File: src/rtl/mdu_issue_ctrl_pkg.sv
// ---------------------------------------------------------------------------
// mdu_pkg
// Shared definitions for the MDU issue sequencer in the E stage:
//   - MDU op-code constants (4-bit encoding, codes 9..15 behave as NONE)
//   - classification helpers used by the controller
//   - FSM state encoding
// Optional build macro used by files importing this package:
//   MDU_FLUSH_ABORT_EN (see mdu_issue_ctrl.sv)
// ---------------------------------------------------------------------------
package mdu_pkg;

    typedef logic [3:0] mdu_op_t;

    localparam mdu_op_t OP_NONE  = 4'd0;
    localparam mdu_op_t OP_MULT  = 4'd1;
    localparam mdu_op_t OP_MULTU = 4'd2;
    localparam mdu_op_t OP_DIV   = 4'd3;
    localparam mdu_op_t OP_DIVU  = 4'd4;
    localparam mdu_op_t OP_MTHI  = 4'd5;
    localparam mdu_op_t OP_MTLO  = 4'd6;
    localparam mdu_op_t OP_MFHI  = 4'd7;
    localparam mdu_op_t OP_MFLO  = 4'd8;

    typedef enum logic {
        IDLE = 1'b0,
        BUSY = 1'b1
    } mdu_state_t;

    // Any instruction that touches HI/LO and therefore must wait for an
    // in-flight operation (MULT..MFLO).
    function automatic logic is_mdu_op(input mdu_op_t op);
        return (op >= OP_MULT) && (op <= OP_MFLO);
    endfunction

    // Instructions that launch a multi-cycle datapath operation.
    function automatic logic is_muldiv_op(input mdu_op_t op);
        return (op >= OP_MULT) && (op <= OP_DIVU);
    endfunction

    function automatic logic is_mult_op(input mdu_op_t op);
        return (op == OP_MULT) || (op == OP_MULTU);
    endfunction

    function automatic logic is_div_op(input mdu_op_t op);
        return (op == OP_DIV) || (op == OP_DIVU);
    endfunction

endpackage

File: src/rtl/mdu_issue_ctrl_if.sv
// ---------------------------------------------------------------------------
// mdu_issue_if
// Handshake bundle between the E-stage pipeline and the MDU issue
// controller.
//   req_valid, req_op, flush       : pipeline -> controller
//   start, start_op                : controller -> datapath launch
//   hi_we, lo_we                   : MTHI / MTLO write enables
//   result_we                      : datapath {HI,LO} commit strobe
//   busy, stall                    : status / pipeline freeze
// modport master : pipeline side (drives the request)
// modport slave  : controller side
// ---------------------------------------------------------------------------
interface mdu_issue_if;
    import mdu_pkg::*;

    logic    req_valid;
    mdu_op_t req_op;
    logic    flush;
    logic    start;
    mdu_op_t start_op;
    logic    hi_we;
    logic    lo_we;
    logic    result_we;
    logic    busy;
    logic    stall;

    modport master (
        output req_valid, req_op, flush,
        input  start, start_op, hi_we, lo_we, result_we, busy, stall
    );

    modport slave (
        input  req_valid, req_op, flush,
        output start, start_op, hi_we, lo_we, result_we, busy, stall
    );

endinterface

File: src/rtl/mdu_lat_counter.sv
// ---------------------------------------------------------------------------
// mdu_lat_counter
// Latency down-counter for the MDU sequencer. Loads the operation latency on
// issue, decrements while the operation is in flight and flags the final
// (commit) cycle when the count equals 1.
// Ports:
//   clk, reset : clock, synchronous active-high reset (count -> 0)
//   clear      : synchronous clear (abort path)
//   load       : load load_val (takes priority over dec)
//   load_val   : latency to load
//   dec        : decrement by one (saturates at 0)
//   last       : count == 1
// ---------------------------------------------------------------------------
module mdu_lat_counter #(
    parameter int CNT_W = 4
) (
    input  logic             clk,
    input  logic             reset,
    input  logic             clear,
    input  logic             load,
    input  logic [CNT_W-1:0] load_val,
    input  logic             dec,
    output logic             last
);

    logic [CNT_W-1:0] cnt;

    // Counter register: clear beats load, load beats decrement. The
    // decrement saturates so a stray dec after expiry cannot wrap.
    always_ff @(posedge clk) begin
        if (reset || clear) begin
            cnt <= '0;
        end else if (load) begin
            cnt <= load_val;
        end else if (dec && (cnt != '0)) begin
            cnt <= cnt - 1'b1;
        end
    end

    assign last = (cnt == CNT_W'(1));

endmodule

File: src/rtl/mdu_issue_ctrl.sv
// ---------------------------------------------------------------------------
// mdu_issue_ctrl
// Sequencer for the multiply/divide unit in the E stage of the 5-stage MIPS
// pipeline. Issues MULT/MULTU/DIV/DIVU to the datapath with a one-cycle
// start strobe, times the latency, strobes the {HI,LO} commit and stalls
// any HI/LO-touching instruction while an operation is in flight (commit
// cycle included, so MFHI/MFLO never observe stale values).
// Parameters:
//   MULT_LAT : issue-to-commit cycles for MULT/MULTU (>=1)
//   DIV_LAT  : issue-to-commit cycles for DIV/DIVU (>=1)
//   CNT_W    : counter width, must hold max(MULT_LAT, DIV_LAT)
// Ports:
//   clk   : clock
//   reset : synchronous, active-high
//   bus   : mdu_issue_if.slave (request, strobes, busy, stall)
// Build option:
//   MDU_FLUSH_ABORT_EN : when defined, a flush while BUSY aborts the
//   in-flight operation (no commit, HI/LO keep their old values). When
//   undefined, flush while BUSY is ignored and the operation commits.
// ---------------------------------------------------------------------------
module mdu_issue_ctrl
    import mdu_pkg::*;
#(
    parameter int MULT_LAT = 5,
    parameter int DIV_LAT  = 10,
    parameter int CNT_W    = 4
) (
    input logic        clk,
    input logic        reset,
    mdu_issue_if.slave bus
);

    mdu_state_t       state;
    mdu_state_t       state_next;

    logic             accept;
    logic             abort;
    logic             cnt_last;
    logic             cnt_load;
    logic             cnt_clear;
    logic             cnt_dec;
    logic [CNT_W-1:0] cnt_load_val;

    logic             start;
    mdu_op_t          start_op;
    logic             hi_we;
    logic             lo_we;
    logic             result_we;
    logic             stall;

    mdu_lat_counter #(
        .CNT_W (CNT_W)
    ) u_lat_counter (
        .clk      (clk),
        .reset    (reset),
        .clear    (cnt_clear),
        .load     (cnt_load),
        .load_val (cnt_load_val),
        .dec      (cnt_dec),
        .last     (cnt_last)
    );

    // State register.
    always_ff @(posedge clk) begin
        if (reset) begin
            state <= IDLE;
        end else begin
            state <= state_next;
        end
    end

    // Next-state and output logic. Stall is sourced only from BUSY, so a
    // start can never coincide with a stall. The write strobes are masked
    // during reset so a request arriving in the reset cycle has no effect.
    always_comb begin
        state_next   = state;
        cnt_load     = 1'b0;
        cnt_load_val = '0;
        cnt_clear    = 1'b0;
        cnt_dec      = 1'b0;
        start        = 1'b0;
        start_op     = OP_NONE;
        hi_we        = 1'b0;
        lo_we        = 1'b0;
        result_we    = 1'b0;

`ifdef MDU_FLUSH_ABORT_EN
        abort = bus.flush;
`else
        abort = 1'b0;
`endif

        stall  = (state == BUSY) && bus.req_valid && is_mdu_op(bus.req_op);
        accept = bus.req_valid && !bus.flush && !stall;

        case (state)
            IDLE: begin
                if (accept && !reset) begin
                    if (is_mult_op(bus.req_op)) begin
                        start        = 1'b1;
                        start_op     = bus.req_op;
                        cnt_load     = 1'b1;
                        cnt_load_val = CNT_W'(MULT_LAT);
                        state_next   = BUSY;
                    end else if (is_div_op(bus.req_op)) begin
                        start        = 1'b1;
                        start_op     = bus.req_op;
                        cnt_load     = 1'b1;
                        cnt_load_val = CNT_W'(DIV_LAT);
                        state_next   = BUSY;
                    end else if (bus.req_op == OP_MTHI) begin
                        hi_we = 1'b1;
                    end else if (bus.req_op == OP_MTLO) begin
                        lo_we = 1'b1;
                    end
                end
            end

            BUSY: begin
                if (abort) begin
                    cnt_clear  = 1'b1;
                    state_next = IDLE;
                end else begin
                    cnt_dec = 1'b1;
                    if (cnt_last) begin
                        result_we  = !reset;
                        state_next = IDLE;
                    end
                end
            end

            default: begin
                state_next = IDLE;
            end
        endcase
    end

    assign bus.start     = start;
    assign bus.start_op  = start_op;
    assign bus.hi_we     = hi_we;
    assign bus.lo_we     = lo_we;
    assign bus.result_we = result_we;
    assign bus.busy      = (state == BUSY);
    assign bus.stall     = stall;

endmodule

File: src/flat_wrapper.sv
// flat-port wrapper written by rule: the top's interface ports become plain ports
module mdu_issue_ctrl_flat import mdu_pkg::*;
#(
    parameter int MULT_LAT = 5,
    parameter int DIV_LAT  = 10,
    parameter int CNT_W    = 4
)
  (clk, reset, bus_req_valid, bus_req_op, bus_flush, bus_start, bus_start_op, bus_hi_we, bus_lo_we, bus_result_we, bus_busy, bus_stall);
  mdu_issue_if bus_i ();
  input logic clk;
  input logic reset;
  input wire logic [$bits(bus_i.req_valid)-1:0] bus_req_valid;
  input wire logic [$bits(bus_i.req_op)-1:0] bus_req_op;
  input wire logic [$bits(bus_i.flush)-1:0] bus_flush;
  output wire logic [$bits(bus_i.start)-1:0] bus_start;
  output wire logic [$bits(bus_i.start_op)-1:0] bus_start_op;
  output wire logic [$bits(bus_i.hi_we)-1:0] bus_hi_we;
  output wire logic [$bits(bus_i.lo_we)-1:0] bus_lo_we;
  output wire logic [$bits(bus_i.result_we)-1:0] bus_result_we;
  output wire logic [$bits(bus_i.busy)-1:0] bus_busy;
  output wire logic [$bits(bus_i.stall)-1:0] bus_stall;
  assign bus_i.req_valid = bus_req_valid;
  assign bus_i.req_op = bus_req_op;
  assign bus_i.flush = bus_flush;
  assign bus_start = bus_i.start;
  assign bus_start_op = bus_i.start_op;
  assign bus_hi_we = bus_i.hi_we;
  assign bus_lo_we = bus_i.lo_we;
  assign bus_result_we = bus_i.result_we;
  assign bus_busy = bus_i.busy;
  assign bus_stall = bus_i.stall;
  mdu_issue_ctrl #(.MULT_LAT(MULT_LAT), .DIV_LAT(DIV_LAT), .CNT_W(CNT_W)) u_core (.clk(clk), .reset(reset), .bus(bus_i));
endmodule
File: config.mk
export PLATFORM = asap7
export DESIGN_NAME = mdu_issue_ctrl_flat
export DESIGN_NICKNAME = d
export VERILOG_FILES = /design/src/rtl/mdu_issue_ctrl_pkg.sv /design/src/rtl/mdu_issue_ctrl_if.sv /design/src/rtl/mdu_lat_counter.sv /design/src/rtl/mdu_issue_ctrl.sv /design/src/flat_wrapper.sv
export SDC_FILE = /design/constraint.sdc
export NUM_CORES = 1
export LEC_CHECK = 0
export BUFFER_PORTS_ARGS = -buffer_cell BUFx2_ASAP7_75t_R
export CAP_MARGIN = 15
export CORE_AREA = 1 1 5.1 5.3
export CORNER = TC
export CTS_BUF_LIST = BUFx4_ASAP7_75t_R
export DETAILED_ROUTE_END_ITERATION = 10
export DIE_AREA = 0 0 6.1 6.3
export GPL_ROUTABILITY_DRIVEN = 0
export GPL_TIMING_DRIVEN = 1
export MAX_ROUTING_LAYER = M5
export PLACE_DENSITY = 0.7
export SYNTH_ARGS = -nofsm -noshare
export SYNTH_HDL_FRONTEND = slang
export SYNTH_SLANG_ARGS = --single-unit
File: constraint.sdc
# times in ps, capacitances in fF
create_clock -name clk -period 410 [get_ports clk]
set_input_delay 61.5 -clock clk [delete_from_list [all_inputs] [get_ports clk]]
set_output_delay 61.5 -clock clk [all_outputs]
set_load 0.5 [all_outputs]
==> reports/qor.tcl, run 1 <==
set qor(timing.final.crit_period_ps) 332.8
set qor(yosysTopAreaCellShare_pct) 20.58
set qor(timing.reg2reg.worst_path_depth) 5
set qor(final_min_period_over_clock_period_pct) 81.17
set qor(ratio_of_routed_vias_to_standard_cells) 5.373
set qor(cts.repair_timing.setup_buffer_count) 0
set qor(critical_path.top_delay_family) {simple AND/OR/NAND/NOR gates}
set qor(total_net_switching_power_uw) 14.19
set qor(flip_flop_and_latch_count_after_synthesis) 5
set qor(synth.avg_cell_area_um2) 0.1107
set qor(synth_cell_types) 24
set qor(fillerInstances) 103
set qor(cts_root_buf) {BUFx4}
set qor(holdPathEnd) {u_core.u_lat_counter.cnt[2]}
set qor(slew_viol_final) 0
set qor(cts-htree-levels) 1
set qor(clockBufferDepth) 2
set qor(crit_type) {input pin to primary output}
set qor(detail_route.iter0.violations) 7
set qor(final_design_utilization_pct) 55.82
set qor(port-buffer-count) 16
set qor(power_frac_seq_pct) 32.0
set qor(unrepaired_setup_endpoints_after_global_routing) {false}
set qor(top_level_ports) 18
set qor(drt.antenna.violating_nets) 0
set qor(finClkSkew_ps) 0.8015
set qor(timing.slew.headroom_pct) 78.74
set qor(cts_tree) {built}
set qor(startpoint_type) {input pin}
set qor(reg2reg_to) {u_core.u_lat_counter.cnt[0]}
set qor(remaining_drc_errors) 0
set qor(multi_input_combinational_cell_area_um2) 4.811
set qor(max_cap_viol_count) 0
set qor(gates_resized_cts_repair) 0
set qor(tightest_slew_ps) 68.05
set qor(p_per_area_nw_per_um2) 5987
set qor(first_global_vias) 613
set qor(worstPathRequired_ps) 349
set qor(result_of_the_run) {finished clean}
set qor(placed_cell_area_um2) 8.748
set qor(pwr-share-comb_pct) 25.5
set qor(detail_route.first_pass.iterations) 3
set qor(dp_hpwl_um) 110.9
set qor(setup_tns_ps) 0
set qor(synth_async_sr_flop_share_pct) 0
set qor(core_um2) 16.40
set qor(critical_path_max_stage_delay_ps) 41
set qor(routed-via-count) 591
set qor(numCtsBuffers) 3
set qor(area.sequential_um2) 1.458
set qor(syn-instance-count) 64
set qor(nNetsFinal) 89
set qor(ys_top_cells_by_area) {DFFHQNx1, AND3x1, NOR2x1}
set qor(worstPathCellList) {BUFx2 -> OR3x1 -> XNOR2x1 -> OA211x2 -> AND4x2 -> AND3x1 -> BUFx2}
set qor(synth.most_common_cell) {INVx1}
set qor(ant_diodes) 0
set qor(worst-path-buf-inv) 2
set qor(ctsHoldBuffers) 0
set qor(grt_start_max_net_pins) 8
set qor(clkSinkCount) 5
set qor(die_height_um) 6.300
set qor(timing.critical_path.fanout_max) 7
set qor(cp_data_arrival_time_ps) 271
set qor(grt_overflow) 0
set qor(dieArea_um2) 38.43
set qor(dp_worst_setup_slack_ps) 77.68
set qor(grt_first_pass_wirelength_um) 241
set qor(initial_core_util_pct) 43.20
set qor(min_path_type) {input pin to register}
set qor(power.static_leakage_nw) 7.759
set qor(worstSkewPairLatency_ps) 45
set qor(hold_depth) 2
set qor(route.final.wire_length_um) 129
set qor(synth_sequential_area_ratio_pct) 20.58
set qor(core.rowCount) 15
set qor(layout_setup_ws_ps) 77.21
set qor(r2r_slack_ps) 186
set qor(power_switching_share_pct) 25.88
set qor(worst_path_max_delay_cell) {AND4x2}
set qor(dominantRegCellSynth) {DFFHQNx1}
set qor(fp.dieW_um) 6.100
set qor(syn2layout_area_growth_pct) 29.22
set qor(fmaxAchievable_ghz) 3.005
set qor(stdcell_area_um2) 9.156
set qor(endpoint_kind) {primary output}
set qor(min_hold_slack_ps) 42.98
set qor(cpMostUsedCell) {BUFx2}
set qor(ir_worst_vdd_v) 0.002254
set qor(internal_power_uw) 40.62
set qor(syn_nets) 72
set qor(final-hold-violation-count) 0
set qor(launch_point_of_the_worst_hold_path) {reset}
set qor(post_drt_wl_per_cell_um) 1.173
set qor(mappedNetlistArea_um2) 7.086
set qor(clkPwrFrac_pct) 42.4
set qor(drive_above_1_share_pct) 36.25
set qor(synth.top_cells.by_count) {INVx1, AND3x1, NOR2x1, DFFHQNx1}
set qor(worstReg2RegStart) {u_core.u_lat_counter.cnt[0]}
set qor(synth_area_leader_cell) {DFFHQNx1}
set qor(final-setup-viol-count) 0
set qor(globalRouteTotalUtil_pct) 6.255
set qor(clk_pin_slew_worst_paths_ps) 11
set qor(yosysWarnings) 1
layout by cell type, fill, tap and decap left out, drive strengths merged:
master / synthesis / final
BUF: 4 / 20
INV: 9 / 9
AND3: 8 / 8
NOR2: 6 / 6
DFFHQN: 5 / 5
NAND2: 4 / 4
OR3: 4 / 4
AO21: 3 / 3
OA211: 2 / 2
OAI21: 2 / 2
AND5: 2 / 2
OA21: 2 / 2
XOR2: 2 / 2
AOI221: 2 / 2
AO32: 2 / 2
XNOR2: 2 / 2
AND4: 2 / 2
AOI21: 1 / 1
OR2: 1 / 1
TIELO: 1 / 1
power groups by stage:
stage | clock network [mW] | registers, mW | logic (mW)
floorplan | 0 | 0.0176 | 0.0120
global placement | 0 | 0.0179 | 0.0140
detailed placement | 0 | 0.0179 | 0.0140
CTS | 0.0236 | 0.0176 | 0.0141
global route | 0.0244 | 0.0177 | 0.0148
finish | 0.0233 | 0.0176 | 0.0140
final cells by class:
class	count	share of cell area, %
tie cells	1	0.4777
multi-input cells	45	52.55
well taps	30	9.554
inverters	9	4.299
clock buffers	4	4.459
flip-flops and latches	5	15.92
repair buffers	16	12.74
sequential cells by signal, summed over array words and instances (netlist names):
| register | flops |
|---|---|
| u_core.bus.busy | 1 |
| u_core.u_lat_counter.cnt | 4 |
how the worst max path moves through the flow:
stage             startpoint              end  slack, ps  cells past startpoint
6_report       bus_req_op[0]        bus_hi_we         77                      7
5_1_grt        bus_req_op[0]  bus_start_op[2]         69                      7
4_1_cts        bus_req_op[0]        bus_hi_we         77                      7
3_5_place_dp   bus_req_op[0]        bus_hi_we         78                      7
3_3_place_gp   bus_req_op[0]  bus_start_op[2]         80                      7
2_1_floorplan  bus_req_op[0]        bus_hi_we        115                      6
metrics by stage:
step,instances,power (mW)
floorplan,64,0.02957
detailed placement,106,0.03196
global placement,106,0.03193
global route,110,0.05687
CTS,110,0.05519
finish,110,0.05482
cells by family (layout without fill, tap and decap cells):
logic type	after synthesis	in the layout	synth area share, %
flops	5	5	20.58
compound gates	14	14	23.87
buf+inv	13	29	10.91
xor+xnor	4	4	9.259
simple gates	27	27	34.77
other cells	1	1	0.6173
layer usage:
layer  GRT usage [%]  wire length [um]  vias to the layer above
M2             9.928                47                      296
M1                 -                 -                      252
M4             3.211                12                       14
M3             8.706                61                       29
M5             1.959                 7                        0
M7                 -                 0                        -
M6                 -                 0                        0
Note: power is estimated with default switching activity, not from simulation.
==> run 2: changes to the inputs <==
==> constraint.sdc (replaced) <==
# times in ps, capacitances in fF
create_clock -name clk -period 340 [get_ports clk]
set_input_delay 51 -clock clk [delete_from_list [all_inputs] [get_ports clk]]
set_output_delay 51 -clock clk [all_outputs]
set_load 0.5 [all_outputs]
==> reports/qor.tcl, run 2 (same netlist as run 1, synthesis figures left out) <==
set qor(area.sequential_um2) 1.458
set qor(final_min_period_over_clock_period_pct) 91.68
set qor(final-hold-violation-count) 0
set qor(m4WireLength_um) 14
set qor(globalRouteTotalUtil_pct) 6.205
set qor(critical_path_max_stage_delay_ps) 41
set qor(min_path_type) {input pin to register}
set qor(cp_data_arrival_time_ps) 261
set qor(worst-path-buf-inv) 2
set qor(crit_type) {input pin to primary output}
set qor(remaining_drc_errors) 0
set qor(min_hold_slack_ps) 32.31
set qor(grt_overflow) 0
set qor(ratio_of_routed_vias_to_standard_cells) 5.473
set qor(drt.antenna.violating_nets) 0
set qor(clockBufferDepth) 2
set qor(clkSinkCount) 5
set qor(cpMostUsedCell) {BUFx2}
set qor(dieArea_um2) 38.43
set qor(grt_first_pass_wirelength_um) 236
set qor(timing.critical_path.fanout_max) 7
set qor(max_cap_viol_count) 0
set qor(final_cell_mix) {BUFx2, INVx1, AND3x1}
set qor(cell_count_along_the_critical_path) 7
set qor(p_per_area_nw_per_um2) 7211
set qor(drive_above_1_share_pct) 36.25
set qor(fmaxAchievable_ghz) 3.208
set qor(cts-htree-levels) 1
set qor(cts_root_buf) {BUFx4}
set qor(power.static_leakage_nw) 7.759
set qor(routed-via-count) 602
set qor(fillerInstances) 104
set qor(first_global_vias) 591
set qor(registers.top_by_ff_count) {u_core.u_lat_counter.cnt}
set qor(top_level_ports) 18
set qor(startpoint_type) {input pin}
set qor(slew_viol_final) 0
set qor(dp_hpwl_um) 110.9
set qor(largest_register_ff_count) 4
set qor(detailroute.wirelength.m3_um) 63
set qor(critical_path.top_delay_family) {simple AND/OR/NAND/NOR gates}
set qor(numCtsBuffers) 3
set qor(worstPathCellList) {BUFx2 -> OR3x1 -> XNOR2x1 -> OA211x2 -> AND4x2 -> AND3x1 -> BUFx2}
set qor(die_height_um) 6.300
set qor(initial_core_util_pct) 43.20
set qor(cts.repair_timing.setup_buffer_count) 0
set qor(worstPathRequired_ps) 289
set qor(ctsHoldBuffers) 0
set qor(worstSkewPairLatency_ps) 45
set qor(post_drt_wl_per_cell_um) 1.209
set qor(grt_start_max_net_pins) 8
set qor(worst_path_max_delay_cell) {AND4x2}
set qor(multi_input_combinational_cell_area_um2) 4.811
set qor(clk_pin_slew_worst_paths_ps) 11
set qor(core_um2) 16.40
set qor(cts_tree) {built}
set qor(mostFrequentLayoutCell) {BUFx2}
set qor(core.rowCount) 15
set qor(finClkSkew_ps) 0.7902
set qor(top_layer_used) {M5}
set qor(hold_depth) 2
set qor(nNetsFinal) 89
set qor(tightest_slew_ps) 69.31
set qor(unrepaired_setup_endpoints_after_global_routing) {false}
set qor(timing.slew.headroom_pct) 78.34
set qor(route.final.wire_length_um) 133
set qor(ant_diodes) 0
set qor(timing.reg2reg.worst_path_depth) 5
set qor(fp.dieW_um) 6.100
set qor(length_of_routed_wiring_on_m2_um) 50
set qor(gates_resized_cts_repair) 0
set qor(endpoint_kind) {primary output}
set qor(detail_route.iter0.violations) 5
set qor(ir_worst_vdd_v) 0.002427
set qor(result_of_the_run) {finished clean}
set qor(port-buffer-count) 16
set qor(setup_tns_ps) 0
set qor(final-setup-viol-count) 0
set qor(syn2layout_area_growth_pct) 29.22
set qor(timing.final.crit_period_ps) 311.7
set qor(detail_route.first_pass.iterations) 2
[run 2: report_power, final]
group / internal [mW] / leakage, nW / switching (mW)
logic: 0.00879 / 6.17 / 0.00817
clock network: 0.0208 / 0.477 / 0.00707
registers: 0.0194 / 1.11 / 0.00179
[run 2: worst paths after layout]
kind / endpoint / slack [ps] / from
max: bus_hi_we / 28 / bus_req_op[0]
min: u_core.u_lat_counter.cnt[2] / 32 / reset
max reg2reg: u_core.u_lat_counter.cnt[0] / 117 / u_core.u_lat_counter.cnt[0]
min reg2reg: u_core.u_lat_counter.cnt[3] / 75 / u_core.u_lat_counter.cnt[3]
[run 2: worst register-to-register path, stage delays in order (launching register included)]
cell and delay, ps:
DFFHQNx1 67, NAND2x1 27, OR3x1 24, OAI21x1 29, OR3x1 37, OA211x2 35
[run 2: layer usage]
metal  vias to the layer above  track usage (%)
M1                         252                -
M2                         301            10.03
M3                          32            8.544
M4                          17            3.096
M5                           0            1.959
M6                           0                -
M7                           -                -
[run 2: stage by stage]
step | setup WS (ps) | instances | power [mW] | instance area [um2] | util, %
after floorplan | 65.81 | 64 | 0.03565 | 7.086 | -
after global placement | 31.06 | 106 | 0.03851 | 8.748 | 53.33
after detailed placement | 29.16 | 106 | 0.03857 | 8.748 | 53.33
after CTS | 29.05 | 110 | 0.06651 | 9.156 | 55.82
after global routing | 21.46 | 110 | 0.06817 | 9.156 | 55.82
final | 28.29 | 110 | 0.06602 | 9.156 | 55.82
[run 2: cell type report]
cell class,count,share of cell area (%)
multi-input cells,45,52.55
flip-flops and latches,5,15.92
repair buffers,16,12.74
well taps,30,9.554
clock buffers,4,4.459
inverters,9,4.299
tie cells,1,0.4777
==> run 3: changes to the inputs <==
--- a/config.mk
+++ b/config.mk
@@ -5,17 +5,18 @@
 export SDC_FILE = /design/constraint.sdc
 export NUM_CORES = 1
 export LEC_CHECK = 0
+export ABC_AREA = 1
 export BUFFER_PORTS_ARGS = -buffer_cell BUFx2_ASAP7_75t_R
 export CAP_MARGIN = 15
-export CORE_AREA = 1 1 5.1 5.3
+export CORE_ASPECT_RATIO = 0.9
+export CORE_UTILIZATION = 45
 export CORNER = TC
 export CTS_BUF_LIST = BUFx4_ASAP7_75t_R
 export DETAILED_ROUTE_END_ITERATION = 10
-export DIE_AREA = 0 0 6.1 6.3
 export GPL_ROUTABILITY_DRIVEN = 0
 export GPL_TIMING_DRIVEN = 1
 export MAX_ROUTING_LAYER = M5
-export PLACE_DENSITY = 0.7
+export PLACE_DENSITY = 0.71
 export SYNTH_ARGS = -nofsm -noshare
 export SYNTH_HDL_FRONTEND = slang
 export SYNTH_SLANG_ARGS = --single-unit
==> reports/qor.tcl, run 3 <==
set qor(endpoint_kind) {primary output}
set qor(drt.antenna.violating_nets) 0
set qor(clk_pin_slew_worst_paths_ps) 11
set qor(routed-via-count) 693
set qor(final_cell_mix) {BUFx2, INVx1, AOI21x1, NAND2x1, NOR2x1}
set qor(internal_power_uw) 45.84
set qor(stdcell_count) 133
set qor(worstSkewPairLatency_ps) 45
set qor(synth.avg_cell_area_um2) 0.1035
set qor(p_per_area_nw_per_um2) 5847
set qor(synth_sequential_area_ratio_pct) 16.78
set qor(power_frac_seq_pct) 29.9
set qor(startpoint_type) {register}
set qor(synth-simple-area-share_pct) 34.23
set qor(mappedNetlistArea_um2) 8.690
set qor(cp_data_arrival_time_ps) 278
set qor(length_of_routed_wiring_on_m2_um) 53
set qor(syn_nets) 92
set qor(synth.top_cells.by_count) {AOI21x1, INVx1, NAND2x1, NOR2x1, OAI21x1}
set qor(yosysWarnings) 1
set qor(die_height_um) 6.169
set qor(timing.slew.headroom_pct) 78.39
set qor(unrepaired_setup_endpoints_after_global_routing) {false}
set qor(ys_top_cells_by_area) {AOI21x1, DFFHQNx1, NAND2x1}
set qor(final-hold-violation-count) 0
set qor(pwr-share-comb_pct) 26.5
set qor(synth-compound-area-share_pct) 31.88
set qor(dpl.cell_count) 128
set qor(result_of_the_run) {finished clean}
set qor(min_path_type) {input pin to register}
set qor(yosysTopAreaCellShare_pct) 17.45
set qor(crit_type) {register to primary output}
set qor(largest_register_ff_count) 4
set qor(synth_comb_area_leader) {simple AND/OR/NAND/NOR gates}
set qor(initial_core_util_pct) 46.75
set qor(remaining_drc_errors) 0
set qor(numCtsBuffers) 3
set qor(fmaxAchievable_ghz) 3.043
set qor(worst-path-buf-inv) 3
set qor(detail_route.iter0.violations) 14
set qor(port-buffer-count) 16
set qor(mostFrequentLayoutCell) {BUFx2}
set qor(grt_overflow) 0
set qor(syn-instance-count) 84
set qor(timing.reg2reg.worst_path_depth) 8
set qor(clkSinkCount) 5
set qor(first_global_vias) 654
set qor(report.power.total_uw) 64.36
set qor(clockBufferDepth) 2
set qor(timing.critical_path.fanout_max) 5
set qor(post_drt_wl_per_cell_um) 1.075
set qor(dieArea_um2) 40.91
set qor(nNetsFinal) 112
set qor(setup_tns_ps) 0
set qor(worstPathRequired_ps) 289
set qor(ir_worst_vdd_v) 0.002763
set qor(ant_diodes) 0
set qor(timing.final.crit_period_ps) 328.7
set qor(cts_root_buf) {BUFx4}
set qor(grt_first_pass_wirelength_um) 254
set qor(detail_route.first_pass.iterations) 2
set qor(fillerInstances) 114
set qor(final_min_period_over_clock_period_pct) 96.67
set qor(clkPwrFrac_pct) 43.6
set qor(cpMostUsedCell) {OAI21x1}
set qor(grt_start_max_net_pins) 8
set qor(synth_area_leader_cell) {AOI21x1}
set qor(final-setup-viol-count) 0
set qor(tightest_slew_ps) 69.17
set qor(globalRouteTotalUtil_pct) 6.443
set qor(top_level_ports) 18
set qor(fp.dieW_um) 6.632
set qor(worst_path_max_delay_cell) {DFFHQNx1}
set qor(power.static_leakage_nw) 9.553
set qor(synth_async_sr_flop_share_pct) 0
set qor(critical_path_max_stage_delay_ps) 57
set qor(cell_count_along_the_critical_path) 8
set qor(yosys.area_share.adder_pct) 0
set qor(m4WireLength_um) 13
set qor(ctsHoldBuffers) 0
set qor(dominantRegCellSynth) {DFFHQNx1}
set qor(cts-htree-levels) 1
set qor(max_cap_viol_count) 0
set qor(finClkSkew_ps) 0.9967
set qor(critical_path.top_delay_family) {simple AND/OR/NAND/NOR gates}
set qor(ratio_of_routed_vias_to_standard_cells) 5.211
set qor(flip_flop_and_latch_count_after_synthesis) 5
set qor(registers.top_by_ff_count) {u_core.u_lat_counter.cnt}
set qor(hold_depth) 2
set qor(post_synth_xor_area_fraction_pct) 5.537
set qor(syn2layout_area_growth_pct) 26.67
set qor(core_um2) 18.59
set qor(multi_input_combinational_cell_area_um2) 6.226
set qor(drive_above_1_share_pct) 29.13
set qor(slew_viol_final) 0
set qor(detailroute.wirelength.m3_um) 69
set qor(area.sequential_um2) 1.458
set qor(synth_cell_types) 19
set qor(cts_tree) {built}
set qor(total_net_switching_power_uw) 18.51
set qor(power_switching_share_pct) 28.76
set qor(core.rowCount) 15
set qor(dp_hpwl_um) 129.1
set qor(route.final.wire_length_um) 143
set qor(worstPathCellList) {INVx2 -> NAND2x1 -> INVx1 -> OAI21x1 -> OAI21x1 -> OR4x1 -> NOR2x1 -> BUFx2}
-- run 3: area by class of cell --
| class | instances | area share, % |
|---|---|---|
| multi-input combinational | 60 | 56.56 |
| sequential | 5 | 13.25 |
| timing repair buffer | 17 | 11.39 |
| tap | 30 | 7.947 |
| inverter | 16 | 6.755 |
| clock buffer | 4 | 3.709 |
| tie | 1 | 0.3974 |
-- run 3: cell families after synthesis --
kind of cell,Yosys count
other cells,1
xor+xnor,3
buf+inv,18
flops,5
simple gates,33
compound gates,24
-- run 3: final timing paths --
kind	slack (ps)	from	to
worst min-delay path	27	reset	u_core.u_lat_counter.cnt[3]
worst max-delay path	11	u_core.bus.busy	bus_start_op[2]
worst max register to register	111	u_core.bus.busy	u_core.u_lat_counter.cnt[2]
worst min register to register	84	u_core.u_lat_counter.cnt[2]	u_core.u_lat_counter.cnt[2]
-- run 3: what timing repair did --
item | in CTS | in global routing
gates resized for setup | 0 | 0
endpoints found under the setup margin | 0 | 3
endpoints found under the hold margin | 0 | 0
setup buffers | 0 | 1
-- run 3: metrics by stage --
step | cell area (um2) | worst slack, ps | hold slack [ps] | utilization (%)
after floorplan | 8.690 | 87.69 | 62.80 | -
after CTS | 10.92 | 5.696 | 27.41 | 58.75
after global placement | 10.51 | 46.73 | 75.54 | 56.55
after global routing | 11.01 | 0.9067 | 28.15 | 59.22
after detailed placement | 10.51 | 41.54 | 75.91 | 56.55
final | 11.01 | 11.33 | 26.86 | 59.22
-- run 3: power groups by stage --
stage	logic [mW]	registers [mW]	clock network [mW]
finish	0.0170	0.0193	0.0281
detailed placement	0.0169	0.0198	0
global route	0.0180	0.0193	0.0293
floorplan	0.0137	0.0197	0
global placement	0.0168	0.0198	0
CTS	0.0169	0.0193	0.0285
-- run 3: metal layers --
layer | up-vias | GRT usage, % | share of wire (%)
M7 | - | - | 0
M3 | 35 | 9.817 | 48
M6 | 0 | - | 0
M2 | 345 | 9.765 | 37
M1 | 301 | - | -
M4 | 12 | 2.842 | 9.1
M5 | 0 | 1.786 | 4.9
